===== src/rtl/cover_toggle_collector_if.sv =====
// Stream and status bundle between the toggle cover collector and its harness.
// master = collector side, slave = harness/consumer side.
interface cover_toggle_collector_if #(
  parameter int unsigned WIDTH = 7
);
  logic [WIDTH-1:0] valid;
  logic             enable;
  logic             clear;
  logic             out_valid;
  logic             out_ready;
  logic [63:0]      out_index;
  logic [WIDTH-1:0] hit_map;
  logic [6:0]       hit_count;
  logic             all_hit;

  modport master (
    input  valid, enable, clear, out_ready,
    output out_valid, out_index, hit_map, hit_count, all_hit
  );

  modport slave (
    output valid, enable, clear, out_ready,
    input  out_valid, out_index, hit_map, hit_count, all_hit
  );
endinterface


===== src/rtl/cover_toggle_collector.sv =====
// Sticky toggle-cover collector: records first hits per bit and streams each
// hit point's global index exactly once per clear epoch over valid/ready.
module cover_toggle_collector #(
  parameter logic [63:0] COVER_INDEX = 64'd0,
  parameter int unsigned WIDTH       = 7,
  parameter int unsigned COVER_TOTAL = 38253
) (
  input logic                      clock,
  input logic                      reset_n,
  cover_toggle_collector_if.master bus
);

  if (WIDTH < 1 || WIDTH > 64 || COVER_TOTAL < WIDTH) begin : g_param_check
    $error("cover_toggle_collector: WIDTH must be 1..64 and not exceed COVER_TOTAL");
  end

  logic [WIDTH-1:0] hit_map_q;
  logic [WIDTH-1:0] pending_q;
  logic [6:0]       hit_count_q;
  logic             out_valid_q;
  logic [63:0]      out_index_q;

  logic [WIDTH-1:0] new_hits;
  logic [WIDTH-1:0] pick;
  logic [63:0]      pick_index;
  logic             load;

  function automatic logic [6:0] popcount(input logic [WIDTH-1:0] v);
    logic [6:0] n;
    n = '0;
    for (int unsigned i = 0; i < WIDTH; i++) begin
      n = n + 7'(v[i]);
    end
    return n;
  endfunction

  always_comb begin
    new_hits   = bus.valid & ~hit_map_q & {WIDTH{bus.enable}};
    load       = !out_valid_q || bus.out_ready;
    // Two's-complement trick isolates the lowest pending bit as a one-hot.
    pick       = pending_q & (~pending_q + WIDTH'(1));
    pick_index = '0;
    for (int unsigned i = 0; i < WIDTH; i++) begin
      if (pick[i]) begin
        pick_index = 64'(i);
      end
    end
  end

  always_ff @(posedge clock or negedge reset_n) begin
    if (!reset_n) begin
      hit_map_q   <= '0;
      pending_q   <= '0;
      hit_count_q <= '0;
      out_valid_q <= 1'b0;
      out_index_q <= '0;
    end else if (bus.clear) begin
      hit_map_q   <= '0;
      pending_q   <= '0;
      hit_count_q <= '0;
      out_valid_q <= 1'b0;
    end else begin
      hit_map_q   <= hit_map_q | new_hits;
      hit_count_q <= hit_count_q + popcount(new_hits);
      if (load) begin
        // Slot refills only from already-registered pending; this cycle's hits wait one cycle.
        out_valid_q <= |pending_q;
        if (|pending_q) begin
          out_index_q <= COVER_INDEX + pick_index;
        end
        pending_q <= (pending_q & ~pick) | new_hits;
      end else begin
        pending_q <= pending_q | new_hits;
      end
    end
  end

  assign bus.out_valid = out_valid_q;
  assign bus.out_index = out_index_q;
  assign bus.hit_map   = hit_map_q;
  assign bus.hit_count = hit_count_q;
  assign bus.all_hit   = &hit_map_q;

endmodule


===== src/flat_wrapper.sv =====
// flat-port wrapper written by rule: the top's interface ports become plain ports
module cover_toggle_collector_flat 
#(
  parameter logic [63:0] COVER_INDEX = 64'd0,
  parameter int unsigned WIDTH       = 7,
  parameter int unsigned COVER_TOTAL = 38253
)
  (clock, reset_n, bus_valid, bus_enable, bus_clear, bus_out_ready, bus_out_valid, bus_out_index, bus_hit_map, bus_hit_count, bus_all_hit);
  cover_toggle_collector_if #(.WIDTH(WIDTH)) bus_i ();
  input logic clock;
  input logic reset_n;
  input wire logic [$bits(bus_i.valid)-1:0] bus_valid;
  input wire logic [$bits(bus_i.enable)-1:0] bus_enable;
  input wire logic [$bits(bus_i.clear)-1:0] bus_clear;
  input wire logic [$bits(bus_i.out_ready)-1:0] bus_out_ready;
  output wire logic [$bits(bus_i.out_valid)-1:0] bus_out_valid;
  output wire logic [$bits(bus_i.out_index)-1:0] bus_out_index;
  output wire logic [$bits(bus_i.hit_map)-1:0] bus_hit_map;
  output wire logic [$bits(bus_i.hit_count)-1:0] bus_hit_count;
  output wire logic [$bits(bus_i.all_hit)-1:0] bus_all_hit;
  assign bus_i.valid = bus_valid;
  assign bus_i.enable = bus_enable;
  assign bus_i.clear = bus_clear;
  assign bus_i.out_ready = bus_out_ready;
  assign bus_out_valid = bus_i.out_valid;
  assign bus_out_index = bus_i.out_index;
  assign bus_hit_map = bus_i.hit_map;
  assign bus_hit_count = bus_i.hit_count;
  assign bus_all_hit = bus_i.all_hit;
  cover_toggle_collector #(.COVER_INDEX(COVER_INDEX), .WIDTH(WIDTH), .COVER_TOTAL(COVER_TOTAL)) u_core (.clock(clock), .reset_n(reset_n), .bus(bus_i));
endmodule

===== config.mk =====
export PLATFORM = asap7
export DESIGN_NAME = cover_toggle_collector_flat
export DESIGN_NICKNAME = d
export VERILOG_FILES = /design/src/rtl/cover_toggle_collector_if.sv /design/src/rtl/cover_toggle_collector.sv /design/src/flat_wrapper.sv
export SDC_FILE = /design/constraint.sdc
export NUM_CORES = 1
export LEC_CHECK = 0
export BUFFER_PORTS_ARGS = -buffer_cell BUFx4_ASAP7_75t_R
export CAP_MARGIN = 10
export CORE_AREA = 0.8 0.8 8 8.2
export CORNER = BC
export CTS_BUF_LIST = BUFx16f_ASAP7_75t_R
export CTS_CLUSTER_DIAMETER = 30
export DETAILED_ROUTE_END_ITERATION = 8
export DIE_AREA = 0 0 8.8 9
export PLACE_DENSITY = 0.95
export SYNTH_ARGS = -nofsm -noshare
export SYNTH_HDL_FRONTEND = slang
export SYNTH_SLANG_ARGS = --single-unit

===== constraint.sdc =====
# times in ps, capacitances in fF
create_clock -name clock -period 690 [get_ports clock]
set_input_delay 103.5 -clock clock [delete_from_list [all_inputs] [get_ports clock]]
set_output_delay 103.5 -clock clock [all_outputs]
set_load 1 [all_outputs]

* Word level (Yosys, flattened, before mapping)
Index checks and enable logic that the tools add are counted.
Operators by class: add/subtract/negate cells 8, multiplexer cells 12, bitwise logic cells 11, reduce and logical (&&, ||, !) cells 6
Operator list (count):
- $mux W64 | 5
- $add A7 B1 Y7 | 5
- $and A7 B7 Y7 | 4
- $mux W7 | 4
- $not A7 Y7 | 3
- $or A7 B7 Y7 | 3
- $add A7 B1 Y7 const B | 1
- $add A7 B7 Y7 | 1
- $reduce_and A7 Y1 | 1
- $reduce_or A7 Y1 | 1
- $mux W1 | 3
- $reduce_and A3 Y1 | 1
- $add A1 B1 Y2 | 1
- $reduce_bool A2 Y1 | 1
- $logic_not A1 Y1 | 1
- $logic_or A1 B1 Y1 | 1
- $not A1 Y1 | 1
Word-level totals: bits in registers 86, bits of input ports 12, output and inout port bits 80, word-level logic and storage cells 42

* Logic depth before layout (Yosys ltp)
Gate-level depths: netlist of run 1.
depth after elaboration 11, depth in mapped cells 12, mapped depth without buffers 11

* Worst setup path after synthesis of run 1
Ideal clock, no wire load.
path kind input -> register, start input bus_enable, end register u_core.hit_count_q[5], in the netlist u_core.bus.hit_count[5], setup time 14.8 ps, data arrival time 406.3 ps, data required time 675.2 ps, slack 268.8 ps, cell stages on the path 11, path buffers 1, cell sequence BUFx2 > AND3x1 > XNOR2x2 > FAx1 > FAx1 > FAx1 > AO31x2 > MAJx2 > OA21x2 > OR3x1 > AND3x2
Between the ends: cells in the longest elaborated chain, start to end 9
RTL lines:
- from (decl) | line flat_wrapper.sv:13 | input wire logic [$bits(bus_i.enable)-1:0] bus_enable;
- $and A7 B7 Y7 * | line cover_toggle_collector.sv:38 | new_hits = bus.valid & ~hit_map_q & {WIDTH{bus.enable}};
- $add A1 B1 Y2 | line cover_toggle_collector.sv:32 | n = n + 7'(v[i]);
- $add A7 B1 Y7 (4 in series) | line cover_toggle_collector.sv:32
- $add A7 B1 Y7 * | line cover_toggle_collector.sv:32
- $add A7 B7 Y7 * | line cover_toggle_collector.sv:64 | hit_count_q <= hit_count_q + popcount(new_hits);
- $mux W7 * | line cover_toggle_collector.sv:57 | end else if (bus.clear) begin
- to (signal assigned) | line cover_toggle_collector.sv:64
- to (decl) | line cover_toggle_collector.sv:19 | logic [6:0] hit_count_q;
Every way passes the cells marked *; elsewhere a longest branch is shown, timed or not. A chain may end at the register's enable or synchronous reset.

* Worst setup path in the final report of run 1
Same ends and word-level chain as after synthesis.

==> flow_results.xml, run 1 <==
<?xml version="1.0" encoding="UTF-8"?>
<metrics>
  <group name="sta">
    <metric name="period_needed" unit="ps">413.8</metric>
    <metric name="tightestPinTransition" unit="ps">94.29</metric>
    <metric name="setup-tns-final" unit="ps">0</metric>
    <metric name="setup_viol_count_final" unit="">0</metric>
    <metric name="max-slew-margin-rel" unit="%">70.53</metric>
    <metric name="timing_hold_violations_final" unit="">0</metric>
    <metric name="fmaxAchievable" unit="GHz">2.417</metric>
    <metric name="final.hold.worst_slack" unit="ps">46.42</metric>
    <metric name="rsz_0062_raised_after_global_routing" unit="">false</metric>
    <metric name="finClkSkew" unit="ps">2.051</metric>
    <metric name="timing_max_transition_violations_final" unit="">0</metric>
    <metric name="timing.final.crit_share" unit="%">59.97</metric>
  </group>
  <group name="global_route">
    <metric name="grt_util_all_layers" unit="%">7.390</metric>
    <metric name="largest_net_degree_at_the_start_of_global_routing" unit="">26</metric>
    <metric name="grt_remaining_overflow" unit="">0</metric>
    <metric name="grt_pass1_vias" unit="">1764</metric>
    <metric name="grt_pass1_wl" unit="um">751</metric>
  </group>
  <group name="detailed_routing">
    <metric name="finalWirelength" unit="um">459</metric>
    <metric name="via_count" unit="">1765</metric>
    <metric name="wl_m4" unit="um">59</metric>
    <metric name="route.m3.wl" unit="um">212</metric>
    <metric name="violation_count_after_the_first_detailed_route_iteration" unit="">40</metric>
    <metric name="remaining_drc_errors" unit="">0</metric>
    <metric name="drt_pre_antenna_iters" unit="">2</metric>
    <metric name="routed_wirelength_normalized_by_instance_count" unit="um">1.412</metric>
    <metric name="m2_length" unit="um">141</metric>
    <metric name="vias_per_cell" unit="">5.431</metric>
    <metric name="drt.antenna.violating_nets" unit="">0</metric>
  </group>
  <group name="place">
    <metric name="dp_hpwl" unit="um">380.3</metric>
    <metric name="routabilityCongestion" unit="">0.4952</metric>
    <metric name="place.port_buffers" unit="">30</metric>
  </group>
  <group name="setup_path">
    <metric name="worstPathArrival" unit="ps">428</metric>
    <metric name="start_kind" unit="">input pin</metric>
    <metric name="setup.worst_path.class" unit="">in2reg</metric>
    <metric name="r2r-start" unit="">u_core.bus.hit_map[0]</metric>
    <metric name="critPathMaxFanout" unit="">14</metric>
    <metric name="critPathCaptureType" unit="">flip-flop</metric>
    <metric name="reg2reg_setup_slack" unit="ps">319</metric>
    <metric name="cp_required" unit="ps">704</metric>
    <metric name="r2r_depth" unit="">10</metric>
    <metric name="worstReg2RegEnd" unit="">u_core.bus.hit_count[5]</metric>
    <metric name="critPathLaunch" unit="">bus_enable</metric>
  </group>
  <group name="worst_hold_path">
    <metric name="hold_path_startpoint" unit="">u_core.bus.out_index[2]</metric>
    <metric name="worstHoldPathType" unit="">reg2reg</metric>
    <metric name="hold_crit_endpoint" unit="">u_core.bus.out_index[2]</metric>
    <metric name="min_path_cells" unit="">2</metric>
  </group>
  <group name="cts">
    <metric name="cts.repair_timing.setup_buffer_count" unit="">0</metric>
    <metric name="cts.sinks" unit="">25</metric>
    <metric name="cts_made_buffers" unit="">3</metric>
    <metric name="clock_tree_root_driver_cell" unit="">BUFx16f_ASAP7_75t_R</metric>
    <metric name="ctsHoldBuffers" unit="">0</metric>
    <metric name="cts_tree" unit="">done</metric>
    <metric name="cts-root-to-sink-buffers" unit="">2</metric>
    <metric name="cts_resized" unit="">0</metric>
    <metric name="ctsHtreeMaxLevel" unit="">1</metric>
    <metric name="cts.reportedPaths.clkPinSlew" unit="ps">9</metric>
    <metric name="worstSkewPairLatency" unit="ps">29</metric>
  </group>
  <group name="yosys">
    <metric name="syn_area_per_cell" unit="sq um">0.1215</metric>
    <metric name="synth.distinct_cells" unit="">30</metric>
    <metric name="mappedNetlistArea" unit="sq um">26.36</metric>
    <metric name="synth_fa_ha_area_share" unit="%">5.365</metric>
    <metric name="synth_warnings" unit="">1</metric>
    <metric name="synth_flop_cell" unit="">DFFASRHQNx1_ASAP7_75t_R</metric>
    <metric name="synth-simple-area-share" unit="%">17.26</metric>
    <metric name="synthCells" unit="">217</metric>
    <metric name="synth-compound-area-share" unit="%">14.10</metric>
    <metric name="synth.area.top_cells" unit="">DFFASRHQNx1_ASAP7_75t_R (36%), BUFx2_ASAP7_75t_R (18%), INVx1_ASAP7_75t_R (5.0%)</metric>
    <metric name="synth_comb_area_leader" unit="">buffers and inverters</metric>
    <metric name="seq_area_frac_synth" unit="%">35.95</metric>
    <metric name="library_cell_occupying_the_most_area_in_the_post_synthesis_netlist" unit="">DFFASRHQNx1_ASAP7_75t_R</metric>
    <metric name="postSynthRegisterBits" unit="">25</metric>
    <metric name="post_synth_xor_area_fraction" unit="%">4.314</metric>
    <metric name="post-synth-top-area-fraction" unit="%">35.95</metric>
    <metric name="async_flop_share" unit="%">100.0</metric>
  </group>
  <group name="finish">
    <metric name="mostFrequentLayoutCells" unit="">TIELOx1_ASAP7_75t_R (61), INVx1_ASAP7_75t_R (30), BUFx4_ASAP7_75t_R (30)</metric>
    <metric name="area_growth" unit="%">17.70</metric>
    <metric name="fin_util" unit="%">59.26</metric>
    <metric name="fillerInstances" unit="">282</metric>
    <metric name="final_layout_size_suffix_gt1_share" unit="%">28.04</metric>
    <metric name="layout.cells.most_common" unit="">TIELOx1_ASAP7_75t_R</metric>
    <metric name="multi_input_area" unit="sq um">10.82</metric>
    <metric name="sequential_cell_area" unit="sq um">9.477</metric>
    <metric name="final_nets" unit="">289</metric>
    <metric name="antenna-diode-count" unit="">0</metric>
  </group>
  <group name="power_and_ir_drop">
    <metric name="vdd_ir_drop_max" unit="mV">1.858</metric>
    <metric name="finalPower" unit="W">0.0001954</metric>
    <metric name="p_leak" unit="nW">14.68</metric>
    <metric name="powerDensity" unit="mW/mm^2">6299</metric>
  </group>
  <group name="floorplanning">
    <metric name="area_enclosed_by_the_die_boundary" unit="sq um">79.20</metric>
    <metric name="floorplan.io_pins" unit="">92</metric>
    <metric name="num_rows" unit="">27</metric>
    <metric name="dieWidth" unit="um">8.800</metric>
    <metric name="dieHeight" unit="um">9</metric>
    <metric name="initial_core_util" unit="%">50.35</metric>
    <metric name="core-area" unit="sq um">52.36</metric>
  </group>
  <group name="job">
    <metric name="drv.max_cap_violation_count" unit="">0</metric>
  </group>
  <group name="run_status">
    <metric name="run_status" unit="">finished clean</metric>
  </group>
</metrics>
## power by group
| group | switching (W) | internal [W] |
|---|---|---|
| Sequential | 0.00000859 | 0.0000488 |
| Combinational | 0.0000364 | 0.0000412 |
| Clock | 0.0000202 | 0.0000402 |
## kinds of logic (layout without fill, tap and decap cells)
group / Yosys count / count (layout)
adders and majority gates: 8 / 8
DFF: 25 / 25
and+or+nand+nor: 48 / 48
buffers and inverters: 94 / 64
AOI/OAI and AO/OA: 33 / 33
other: 2 / 86
xor gates and xnor gates: 7 / 7
## stage by stage
| stage | setup slack, ps | instances | area [sq um] |
|---|---|---|---|
| 6_report | 276.2 | 325 | 31.03 |
| 5_1_grt | 270.0 | 325 | 31.03 |
| 4_1_cts | 275.9 | 325 | 31.03 |
| 3_5_place_dp | 246.9 | 321 | 30.01 |
| 3_3_place_gp | 257.8 | 321 | 30.01 |
| 2_1_floorplan | 268.8 | 301 | 30.03 |
## metal layers
| layer | GRT usage (%) | part of all wire, % |
|---|---|---|
| M7 | 0 | 0 |
| M5 | 3.973 | 10 |
| M3 | 14.52 | 46 |
| M2 | 14.78 | 31 |
| M4 | 3.182 | 13 |
| M6 | 0 | 0 |
## how the worst max path moves through the flow
stage                              endpoint  slack [ps]
floorplan           u_core.bus.hit_count[5]         269
global placement    u_core.bus.hit_count[5]         258
detailed placement  u_core.bus.hit_count[5]         247
CTS                 u_core.bus.hit_count[5]         276
global route        u_core.bus.hit_count[5]         270
finish              u_core.bus.hit_count[5]         276
## area by class of cell
type / count / area share, %
timing repair buffer: 30 / 9.868
tie: 86 / 12.12
clock buffer: 3 / 3.102
tap: 54 / 5.075
clock inverter: 1 / 0.1880
inverter: 30 / 4.229
multi-input combinational: 96 / 34.87
sequential: 25 / 30.55
## flip-flops by register name (all words and copies together) (netlist names)
signal / count
u_core.bus.out_valid: 1
u_core.bus.hit_count: 7
u_core.bus.hit_map: 7
u_core.bus.out_index: 3
u_core.pending_q: 7
## critical path: stages
cell and delay (ps):
BUFx4_ASAP7_75t_R 22, AND3x1_ASAP7_75t_R 25, XNOR2x2_ASAP7_75t_R 28, FAx1_ASAP7_75t_R 49, FAx1_ASAP7_75t_R 54, FAx1_ASAP7_75t_R 43, AO31x2_ASAP7_75t_R 30, MAJx2_ASAP7_75t_R 17
OA21x2_ASAP7_75t_R 19, OR3x1_ASAP7_75t_R 14, AND3x2_ASAP7_75t_R 20
## Yosys cell counts (2+ instances only)
cell type	n
OAI21x1_ASAP7_75t_R	2
AO32x1_ASAP7_75t_R	3
AND3x1_ASAP7_75t_R	10
AND4x1_ASAP7_75t_R	2
OR2x2_ASAP7_75t_R	4
MAJx2_ASAP7_75t_R	3
DFFASRHQNx1_ASAP7_75t_R	25
OA21x2_ASAP7_75t_R	10
NOR2x1_ASAP7_75t_R	7
AO21x1_ASAP7_75t_R	8
OR3x1_ASAP7_75t_R	2
AOI21x1_ASAP7_75t_R	6
FAx1_ASAP7_75t_R	5
NAND2x1_ASAP7_75t_R	5
INVx1_ASAP7_75t_R	30
XOR2x2_ASAP7_75t_R	2
OR4x1_ASAP7_75t_R	2
BUFx2_ASAP7_75t_R	64
AND2x2_ASAP7_75t_R	13
XNOR2x2_ASAP7_75t_R	4
Power figures use the tool's default switching activity.
==> run 2: changes to the inputs <==
ABC_AREA = 1   (was unset)
CORE_AREA = 0.8 0.8 8.5 8.7   (was 0.8 0.8 8 8.2)
DIE_AREA = 0 0 9.3 9.5   (was 0 0 8.8 9)
PLACE_DENSITY = 0.9   (was 0.95)
clock period = 410 ps   (was 690 ps; I/O delays follow)
==> run 2 against run 1 <==
Compared with the run above: via count increased by 5.0%; worst hold slack lost 6.8 ps; combinational power grew 90%; design area is 8.7% higher; non-clock buffer count grew 3; clock power up 69%; synthesized cell count increased by 9.7%; sequential share of layout area is 2.5 points lower; critical path type is now reg2reg.
==> flow_results.xml, run 2 <==
<?xml version="1.0" encoding="UTF-8"?>
<metrics>
  <group name="setup_path">
    <metric name="r2r_depth" unit="">11</metric>
    <metric name="worstPathArrival" unit="ps">386</metric>
    <metric name="r2r-start" unit="">u_core.bus.hit_map[1]</metric>
    <metric name="reg2reg_setup_slack" unit="ps">39</metric>
    <metric name="critPathMaxFanout" unit="">3</metric>
    <metric name="setup.worst_path.class" unit="">reg2reg</metric>
    <metric name="cp_required" unit="ps">424</metric>
    <metric name="cells_along_the_critical_path" unit="">NAND3x2 -&gt; XOR2x2 -&gt; FAx1 -&gt; FAx1 -&gt; FAx1 -&gt; INVx1 -&gt; OAI21x1 -&gt; NOR2x2 -&gt; OAI21x1 -&gt; OAI21x1 -&gt; NOR2x2</metric>
    <metric name="crit_path_top_delay_cell" unit="">FAx1_ASAP7_75t_R</metric>
    <metric name="critPathCaptureType" unit="">flip-flop</metric>
    <metric name="critical_path.max_stage_delay" unit="ps">67</metric>
    <metric name="worstReg2RegEnd" unit="">u_core.bus.hit_count[5]</metric>
    <metric name="start_kind" unit="">flip-flop</metric>
  </group>
  <group name="global_route">
    <metric name="grt_util_all_layers" unit="%">7.017</metric>
    <metric name="grt_pass1_wl" unit="um">812</metric>
    <metric name="grt_remaining_overflow" unit="">0</metric>
    <metric name="largest_net_degree_at_the_start_of_global_routing" unit="">26</metric>
    <metric name="grt_pass1_vias" unit="">1847</metric>
  </group>
  <group name="finish">
    <metric name="mostFrequentLayoutCells" unit="">TIELOx1_ASAP7_75t_R (61), INVx1_ASAP7_75t_R (35), BUFx4_ASAP7_75t_R (30)</metric>
    <metric name="antenna-diode-count" unit="">0</metric>
    <metric name="final_layout_size_suffix_gt1_share" unit="%">25.17</metric>
    <metric name="final_nets" unit="">312</metric>
    <metric name="area_growth" unit="%">16.93</metric>
    <metric name="fin_util" unit="%">56.19</metric>
    <metric name="layout.cells.most_common" unit="">TIELOx1_ASAP7_75t_R</metric>
  </group>
  <group name="cts">
    <metric name="cts_made_buffers" unit="">3</metric>
    <metric name="cts.sinks" unit="">25</metric>
    <metric name="cts_tree" unit="">done</metric>
    <metric name="cts_resized" unit="">0</metric>
    <metric name="ctsHoldBuffers" unit="">0</metric>
    <metric name="worstSkewPairLatency" unit="ps">29</metric>
    <metric name="cts.repair_timing.setup_buffer_count" unit="">0</metric>
    <metric name="cts-root-to-sink-buffers" unit="">2</metric>
    <metric name="ctsHtreeMaxLevel" unit="">1</metric>
    <metric name="cts.reportedPaths.clkPinSlew" unit="ps">9</metric>
    <metric name="clock_tree_root_driver_cell" unit="">BUFx16f_ASAP7_75t_R</metric>
  </group>
  <group name="yosys">
    <metric name="post-synth-top-count-cell" unit="">BUFx2_ASAP7_75t_R</metric>
    <metric name="synthTopCellsByCount" unit="">BUFx2_ASAP7_75t_R (63), INVx1_ASAP7_75t_R (35), DFFASRHQNx1_ASAP7_75t_R (25), AO21x1_ASAP7_75t_R (14), AND2x2_ASAP7_75t_R (11)</metric>
    <metric name="library_cell_occupying_the_most_area_in_the_post_synthesis_netlist" unit="">DFFASRHQNx1_ASAP7_75t_R</metric>
    <metric name="mappedNetlistArea" unit="sq um">28.85</metric>
    <metric name="post-synth-top-area-fraction" unit="%">32.84</metric>
    <metric name="synth.area.top_cells" unit="">DFFASRHQNx1_ASAP7_75t_R (33%), BUFx2_ASAP7_75t_R (16%), INVx1_ASAP7_75t_R (5.3%)</metric>
    <metric name="synth_warnings" unit="">1</metric>
    <metric name="seq_area_frac_synth" unit="%">32.84</metric>
    <metric name="synthCells" unit="">238</metric>
    <metric name="synth.distinct_cells" unit="">31</metric>
    <metric name="async_flop_share" unit="%">100.0</metric>
    <metric name="postSynthRegisterBits" unit="">25</metric>
    <metric name="syn_area_per_cell" unit="sq um">0.1212</metric>
    <metric name="synth_flop_cell" unit="">DFFASRHQNx1_ASAP7_75t_R</metric>
  </group>
  <group name="floorplanning">
    <metric name="dieHeight" unit="um">9.500</metric>
    <metric name="dieWidth" unit="um">9.300</metric>
    <metric name="initial_core_util" unit="%">48.06</metric>
    <metric name="floorplan.io_pins" unit="">92</metric>
    <metric name="area_enclosed_by_the_die_boundary" unit="sq um">88.35</metric>
    <metric name="core-area" unit="sq um">60.04</metric>
    <metric name="num_rows" unit="">29</metric>
  </group>
  <group name="worst_hold_path">
    <metric name="worstHoldPathType" unit="">in2async</metric>
  </group>
  <group name="sta">
    <metric name="timing_hold_violations_final" unit="">0</metric>
    <metric name="timing.final.crit_share" unit="%">90.52</metric>
    <metric name="period_needed" unit="ps">371.1</metric>
    <metric name="timing_max_transition_violations_final" unit="">0</metric>
    <metric name="setup-tns-final" unit="ps">0</metric>
    <metric name="finClkSkew" unit="ps">1.881</metric>
    <metric name="rsz_0062_raised_after_global_routing" unit="">false</metric>
    <metric name="setup_viol_count_final" unit="">0</metric>
    <metric name="fmaxAchievable" unit="GHz">2.694</metric>
    <metric name="tightestPinTransition" unit="ps">98.59</metric>
    <metric name="max-slew-margin-rel" unit="%">69.19</metric>
  </group>
  <group name="detailed_routing">
    <metric name="remaining_drc_errors" unit="">0</metric>
    <metric name="drt_pre_antenna_iters" unit="">3</metric>
    <metric name="highest_layer" unit="">M5</metric>
    <metric name="finalWirelength" unit="um">478</metric>
    <metric name="wl_m4" unit="um">53</metric>
    <metric name="m2_length" unit="um">151</metric>
    <metric name="drt.antenna.violating_nets" unit="">0</metric>
    <metric name="vias_per_cell" unit="">5.264</metric>
    <metric name="route.m3.wl" unit="um">232</metric>
    <metric name="via_count" unit="">1853</metric>
    <metric name="violation_count_after_the_first_detailed_route_iteration" unit="">26</metric>
    <metric name="routed_wirelength_normalized_by_instance_count" unit="um">1.358</metric>
  </group>
  <group name="power_and_ir_drop">
    <metric name="powerDensity" unit="mW/mm^2">10270</metric>
    <metric name="vdd_ir_drop_max" unit="mV">3.135</metric>
    <metric name="p_leak" unit="nW">15.99</metric>
  </group>
  <group name="place">
    <metric name="dp_hpwl" unit="um">402.2</metric>
    <metric name="place.port_buffers" unit="">30</metric>
    <metric name="routabilityCongestion" unit="">0.5125</metric>
  </group>
  <group name="run_status">
    <metric name="run_status" unit="">finished clean</metric>
  </group>
  <group name="job">
    <metric name="drv.max_cap_violation_count" unit="">0</metric>
  </group>
</metrics>
run 2: cell count changes in the layout (fill, tap and decap cells not counted), moves of 3 or more:
cell / delta
AO21x1_ASAP7_75t_R: +6
AOI21x1_ASAP7_75t_R: +3
BUFx3_ASAP7_75t_R: +3
INVx1_ASAP7_75t_R: +5
MAJx2_ASAP7_75t_R: -3
NAND2x1_ASAP7_75t_R: +4
NOR2x1_ASAP7_75t_R: +3
NOR2x2_ASAP7_75t_R: +6
NOR3x1_ASAP7_75t_R: +3
OA21x2_ASAP7_75t_R: -3
OAI21x1_ASAP7_75t_R: +5
OR2x2_ASAP7_75t_R: -4
XNOR2x2_ASAP7_75t_R: -4
run 2: area by class of cell:
type,count,area [sq um]
clock buffers,3,0.9623
clock inverters,1,0.05832
fillers,331,26.30
inverters,38,1.735
multi-input cells,108,12.73
flip-flops and latches,25,9.477
well taps,58,1.691
tie cells,86,3.762
repair buffers,33,3.324
run 2: cell families after synthesis:
family                     count (synthesis)  synth area share [%]
and+or+nand+nor                           60                 24.20
AOI/OAI and AO/OA                         40                 14.70
adders and majority gates                  5                 3.537
xor gates and xnor gates                   3                 1.668
buffers and inverters                    103                 22.74
other                                      2                0.3032
DFF                                       25                 32.84
run 2: worst max-delay path by stage:
| stage | start | cells after the start | end |
|---|---|---|---|
| floorplan | bus_enable | 11 | u_core.bus.hit_count[6] |
| global placement | bus_enable | 11 | u_core.bus.hit_count[6] |
| detailed placement | bus_enable | 11 | u_core.bus.hit_count[6] |
| CTS | u_core.bus.hit_map[1] | 11 | u_core.bus.hit_count[5] |
| global route | u_core.bus.hit_map[1] | 11 | u_core.bus.hit_count[5] |
| finish | u_core.bus.hit_map[1] | 11 | u_core.bus.hit_count[5] |
run 2: power by group:
group          internal [W]  total [W]  switching, W
sequential        0.0000816  0.0000979     0.0000162
combinational     0.0000638   0.000147     0.0000828
clock             0.0000677   0.000102     0.0000342
run 2: per-layer routing:
| metal | vias to the layer above | track usage [%] |
|---|---|---|
| M7 | - | 0 |
| M6 | 0 | 0 |
| M5 | 0 | 3.221 |
| M4 | 58 | 3.220 |
| M3 | 141 | 14.23 |
| M2 | 967 | 13.71 |
| M1 | 687 | - |
run 2: metrics by stage:
stage / setup WS [ps] / hold WS (ps) / power [W] / std cells / instance area, sq um
finish: 38.87 / 39.60 / 0.0003464 / 352 / 33.74
global route: 27.78 / 40.86 / 0.0003591 / 352 / 33.74
global placement: 32.56 / 45.87 / 0.0002420 / 348 / 32.72
floorplan: 49.09 / 44.60 / 0.0002200 / 322 / 32.53
CTS: 38.95 / 41.23 / 0.0003478 / 352 / 33.74
detailed placement: 20.61 / 47.02 / 0.0002453 / 348 / 32.72
run 2: critical path, delay by kind of cell, from the launching register on:
kind | cells | cell delay (ps)
compound gates | 3 | 44
buf+inv | 1 | 15
xor+xnor | 1 | 30
simple gates | 3 | 53
fa+ha+maj | 3 | 153
flops | 1 | 58
==> run 3: changes to the inputs <==
ABC_AREA = unset   (was 1)
CORE_AREA = 0.8 0.8 8.3 8.5   (was 0.8 0.8 8.5 8.7)
DIE_AREA = 0 0 9.1 9.3   (was 0 0 9.3 9.5)
PLACE_DENSITY = 0.89   (was 0.9)
==> run 3 against run 2 <==
Compared with the run above: cell count fell by 7.1%; clock power barely moved; die area fell by 4.2%; largest power group unchanged; critical path depth did not move; count of clock-buffer cells in the layout did not move; combinational power fell by 12%.
==> flow_results.xml, run 3 (synthesis results as in run 1) <==
<?xml version="1.0" encoding="UTF-8"?>
<metrics>
  <group name="cts">
    <metric name="ctsHoldBuffers" unit="">0</metric>
    <metric name="cts.reportedPaths.clkPinSlew" unit="ps">8</metric>
    <metric name="ctsHtreeMaxLevel" unit="">1</metric>
    <metric name="cts.sinks" unit="">25</metric>
    <metric name="cts_made_buffers" unit="">3</metric>
    <metric name="clock_tree_root_driver_cell" unit="">BUFx16f_ASAP7_75t_R</metric>
    <metric name="worstSkewPairLatency" unit="ps">29</metric>
    <metric name="cts_resized" unit="">0</metric>
    <metric name="cts.repair_timing.setup_buffer_count" unit="">0</metric>
    <metric name="cts_tree" unit="">done</metric>
    <metric name="cts-root-to-sink-buffers" unit="">2</metric>
  </group>
  <group name="setup_path">
    <metric name="start_kind" unit="">input pin</metric>
    <metric name="critPathCaptureType" unit="">flip-flop</metric>
    <metric name="cp_required" unit="ps">424</metric>
    <metric name="critPathMaxFanout" unit="">14</metric>
    <metric name="setup.worst_path.class" unit="">in2reg</metric>
    <metric name="worstPathArrival" unit="ps">381</metric>
  </group>
  <group name="sta">
    <metric name="setup_viol_count_final" unit="">0</metric>
    <metric name="period_needed" unit="ps">367.3</metric>
    <metric name="rsz_0062_raised_after_global_routing" unit="">false</metric>
    <metric name="fmaxAchievable" unit="GHz">2.723</metric>
    <metric name="tightestPinTransition" unit="ps">88.07</metric>
    <metric name="finalWorstSetupSlack" unit="ps">42.75</metric>
    <metric name="max-slew-margin-rel" unit="%">72.48</metric>
    <metric name="timing_max_transition_violations_final" unit="">0</metric>
    <metric name="finClkSkew" unit="ps">2.112</metric>
    <metric name="timing.final.crit_share" unit="%">89.57</metric>
    <metric name="timing_hold_violations_final" unit="">0</metric>
    <metric name="setup-tns-final" unit="ps">0</metric>
  </group>
  <group name="detailed_routing">
    <metric name="wl_m4" unit="um">58</metric>
    <metric name="vias_per_cell" unit="">5.135</metric>
    <metric name="route.m3.wl" unit="um">198</metric>
    <metric name="via_count" unit="">1679</metric>
    <metric name="routed_wirelength_normalized_by_instance_count" unit="um">1.324</metric>
    <metric name="remaining_drc_errors" unit="">0</metric>
    <metric name="m2_length" unit="um">138</metric>
    <metric name="finalWirelength" unit="um">433</metric>
    <metric name="drt_pre_antenna_iters" unit="">2</metric>
    <metric name="violation_count_after_the_first_detailed_route_iteration" unit="">48</metric>
    <metric name="drt.antenna.violating_nets" unit="">0</metric>
  </group>
  <group name="floorplanning">
    <metric name="initial_core_util" unit="%">46.79</metric>
    <metric name="area_enclosed_by_the_die_boundary" unit="sq um">84.63</metric>
    <metric name="num_rows" unit="">28</metric>
    <metric name="dieWidth" unit="um">9.100</metric>
    <metric name="floorplan.io_pins" unit="">92</metric>
    <metric name="dieHeight" unit="um">9.300</metric>
    <metric name="core-area" unit="sq um">56.34</metric>
  </group>
  <group name="place">
    <metric name="pre_cts_ws" unit="ps">12.91</metric>
    <metric name="routabilityCongestion" unit="">0.5201</metric>
    <metric name="dp_hpwl" unit="um">356.4</metric>
    <metric name="placement.cell_area" unit="sq um">30.06</metric>
    <metric name="place.port_buffers" unit="">30</metric>
  </group>
  <group name="finish">
    <metric name="mostFrequentLayoutCells" unit="">TIELOx1_ASAP7_75t_R (61), INVx1_ASAP7_75t_R (30), BUFx4_ASAP7_75t_R (30)</metric>
    <metric name="sequential_cell_area" unit="sq um">9.477</metric>
    <metric name="multi_input_area" unit="sq um">10.82</metric>
    <metric name="antenna-diode-count" unit="">0</metric>
    <metric name="final_layout_size_suffix_gt1_share" unit="%">28.04</metric>
    <metric name="final_nets" unit="">289</metric>
    <metric name="fin_util" unit="%">55.18</metric>
    <metric name="fillerInstances" unit="">321</metric>
    <metric name="layout.cells.most_common" unit="">TIELOx1_ASAP7_75t_R</metric>
    <metric name="area_growth" unit="%">17.92</metric>
    <metric name="final_area" unit="sq um">31.08</metric>
  </group>
  <group name="global_route">
    <metric name="grt_pass1_vias" unit="">1704</metric>
    <metric name="grt_pass1_wl" unit="um">714</metric>
    <metric name="grt_remaining_overflow" unit="">0</metric>
    <metric name="largest_net_degree_at_the_start_of_global_routing" unit="">26</metric>
    <metric name="grt_util_all_layers" unit="%">6.641</metric>
  </group>
  <group name="power_and_ir_drop">
    <metric name="vdd_ir_drop_max" unit="mV">3.000</metric>
    <metric name="powerDensity" unit="mW/mm^2">10550</metric>
    <metric name="finalPower" unit="W">0.0003280</metric>
    <metric name="p_leak" unit="nW">14.68</metric>
  </group>
  <group name="job">
    <metric name="drv.max_cap_violation_count" unit="">0</metric>
  </group>
  <group name="worst_hold_path">
    <metric name="worstHoldPathType" unit="">in2async</metric>
  </group>
  <group name="run_status">
    <metric name="run_status" unit="">finished clean</metric>
  </group>
</metrics>
[run 3: changes by cell type in the layout (fill, tap and decap cells not counted), moves of 3 or more]
cell,before,now
INVx1_ASAP7_75t_R,35,30
XNOR2x2_ASAP7_75t_R,0,4
OR2x2_ASAP7_75t_R,0,4
NOR2x1_ASAP7_75t_R,10,7
NAND2x1_ASAP7_75t_R,9,5
AO21x1_ASAP7_75t_R,14,8
MAJx2_ASAP7_75t_R,0,3
AOI21x1_ASAP7_75t_R,9,6
OA21x2_ASAP7_75t_R,7,10
NOR3x1_ASAP7_75t_R,3,0
NOR2x2_ASAP7_75t_R,6,0
OAI21x1_ASAP7_75t_R,7,2
BUFx3_ASAP7_75t_R,3,0
[run 3: final cells by class]
| cell class | instances | area share, % |
|---|---|---|
| Clock buffer | 3 | 3.096 |
| Timing Repair Buffer | 30 | 9.850 |
| Multi-Input combinational cell | 96 | 34.80 |
| Tie cell | 86 | 12.10 |
| Sequential cell | 25 | 30.49 |
| Tap cell | 56 | 5.253 |
| Clock inverter | 1 | 0.1876 |
| Inverter | 30 | 4.221 |
[run 3: routing by layer]
metal  global-route usage (%)  vias to the layer above  share of wire, %
M1                          -                      636                 -
M2                      12.58                      854                32
M3                      12.69                      136                46
M4                      3.676                       53                13
M5                      3.842                        0               8.8
M6                          0                        0                 0
M7                          0                        -                 0
[run 3: final timing paths]
kind	from	endpoint	slack, ps	cells after the start
max	bus_enable	u_core.bus.hit_count[5]	43	11
min	reset_n	u_core.bus.hit_count[5]	41	1
max reg2reg	u_core.bus.hit_map[0]	u_core.bus.hit_count[5]	45	10
min reg2reg	u_core.bus.out_index[2]	u_core.bus.out_index[2]	47	2
max in group asynchronous	reset_n	u_core.pending_q[5]	356	1
min in group clock	bus_clear	u_core.bus.out_valid	46	2
[run 3: power breakdown]
part | switching, W | internal (W)
Combinational | 0.0000607 | 0.0000692
Sequential | 0.0000140 | 0.0000822
Clock | 0.0000342 | 0.0000677
[run 3: per-stage QoR]
step           hold slack (ps)  instances
6_report                 41.21        327
5_1_grt                  41.63        327
4_1_cts                  41.60        327
3_5_place_dp             46.71        323
3_3_place_gp             46.53        323
2_1_floorplan            44.60        301
[run 3: critical path: stages]
cell and delay, ps:
BUFx4_ASAP7_75t_R 23, AND3x1_ASAP7_75t_R 24, XNOR2x2_ASAP7_75t_R 28, FAx1_ASAP7_75t_R 48, FAx1_ASAP7_75t_R 52, FAx1_ASAP7_75t_R 42, AO31x2_ASAP7_75t_R 30, MAJx2_ASAP7_75t_R 17
OA21x2_ASAP7_75t_R 19, OR3x1_ASAP7_75t_R 14, AND3x2_ASAP7_75t_R 20
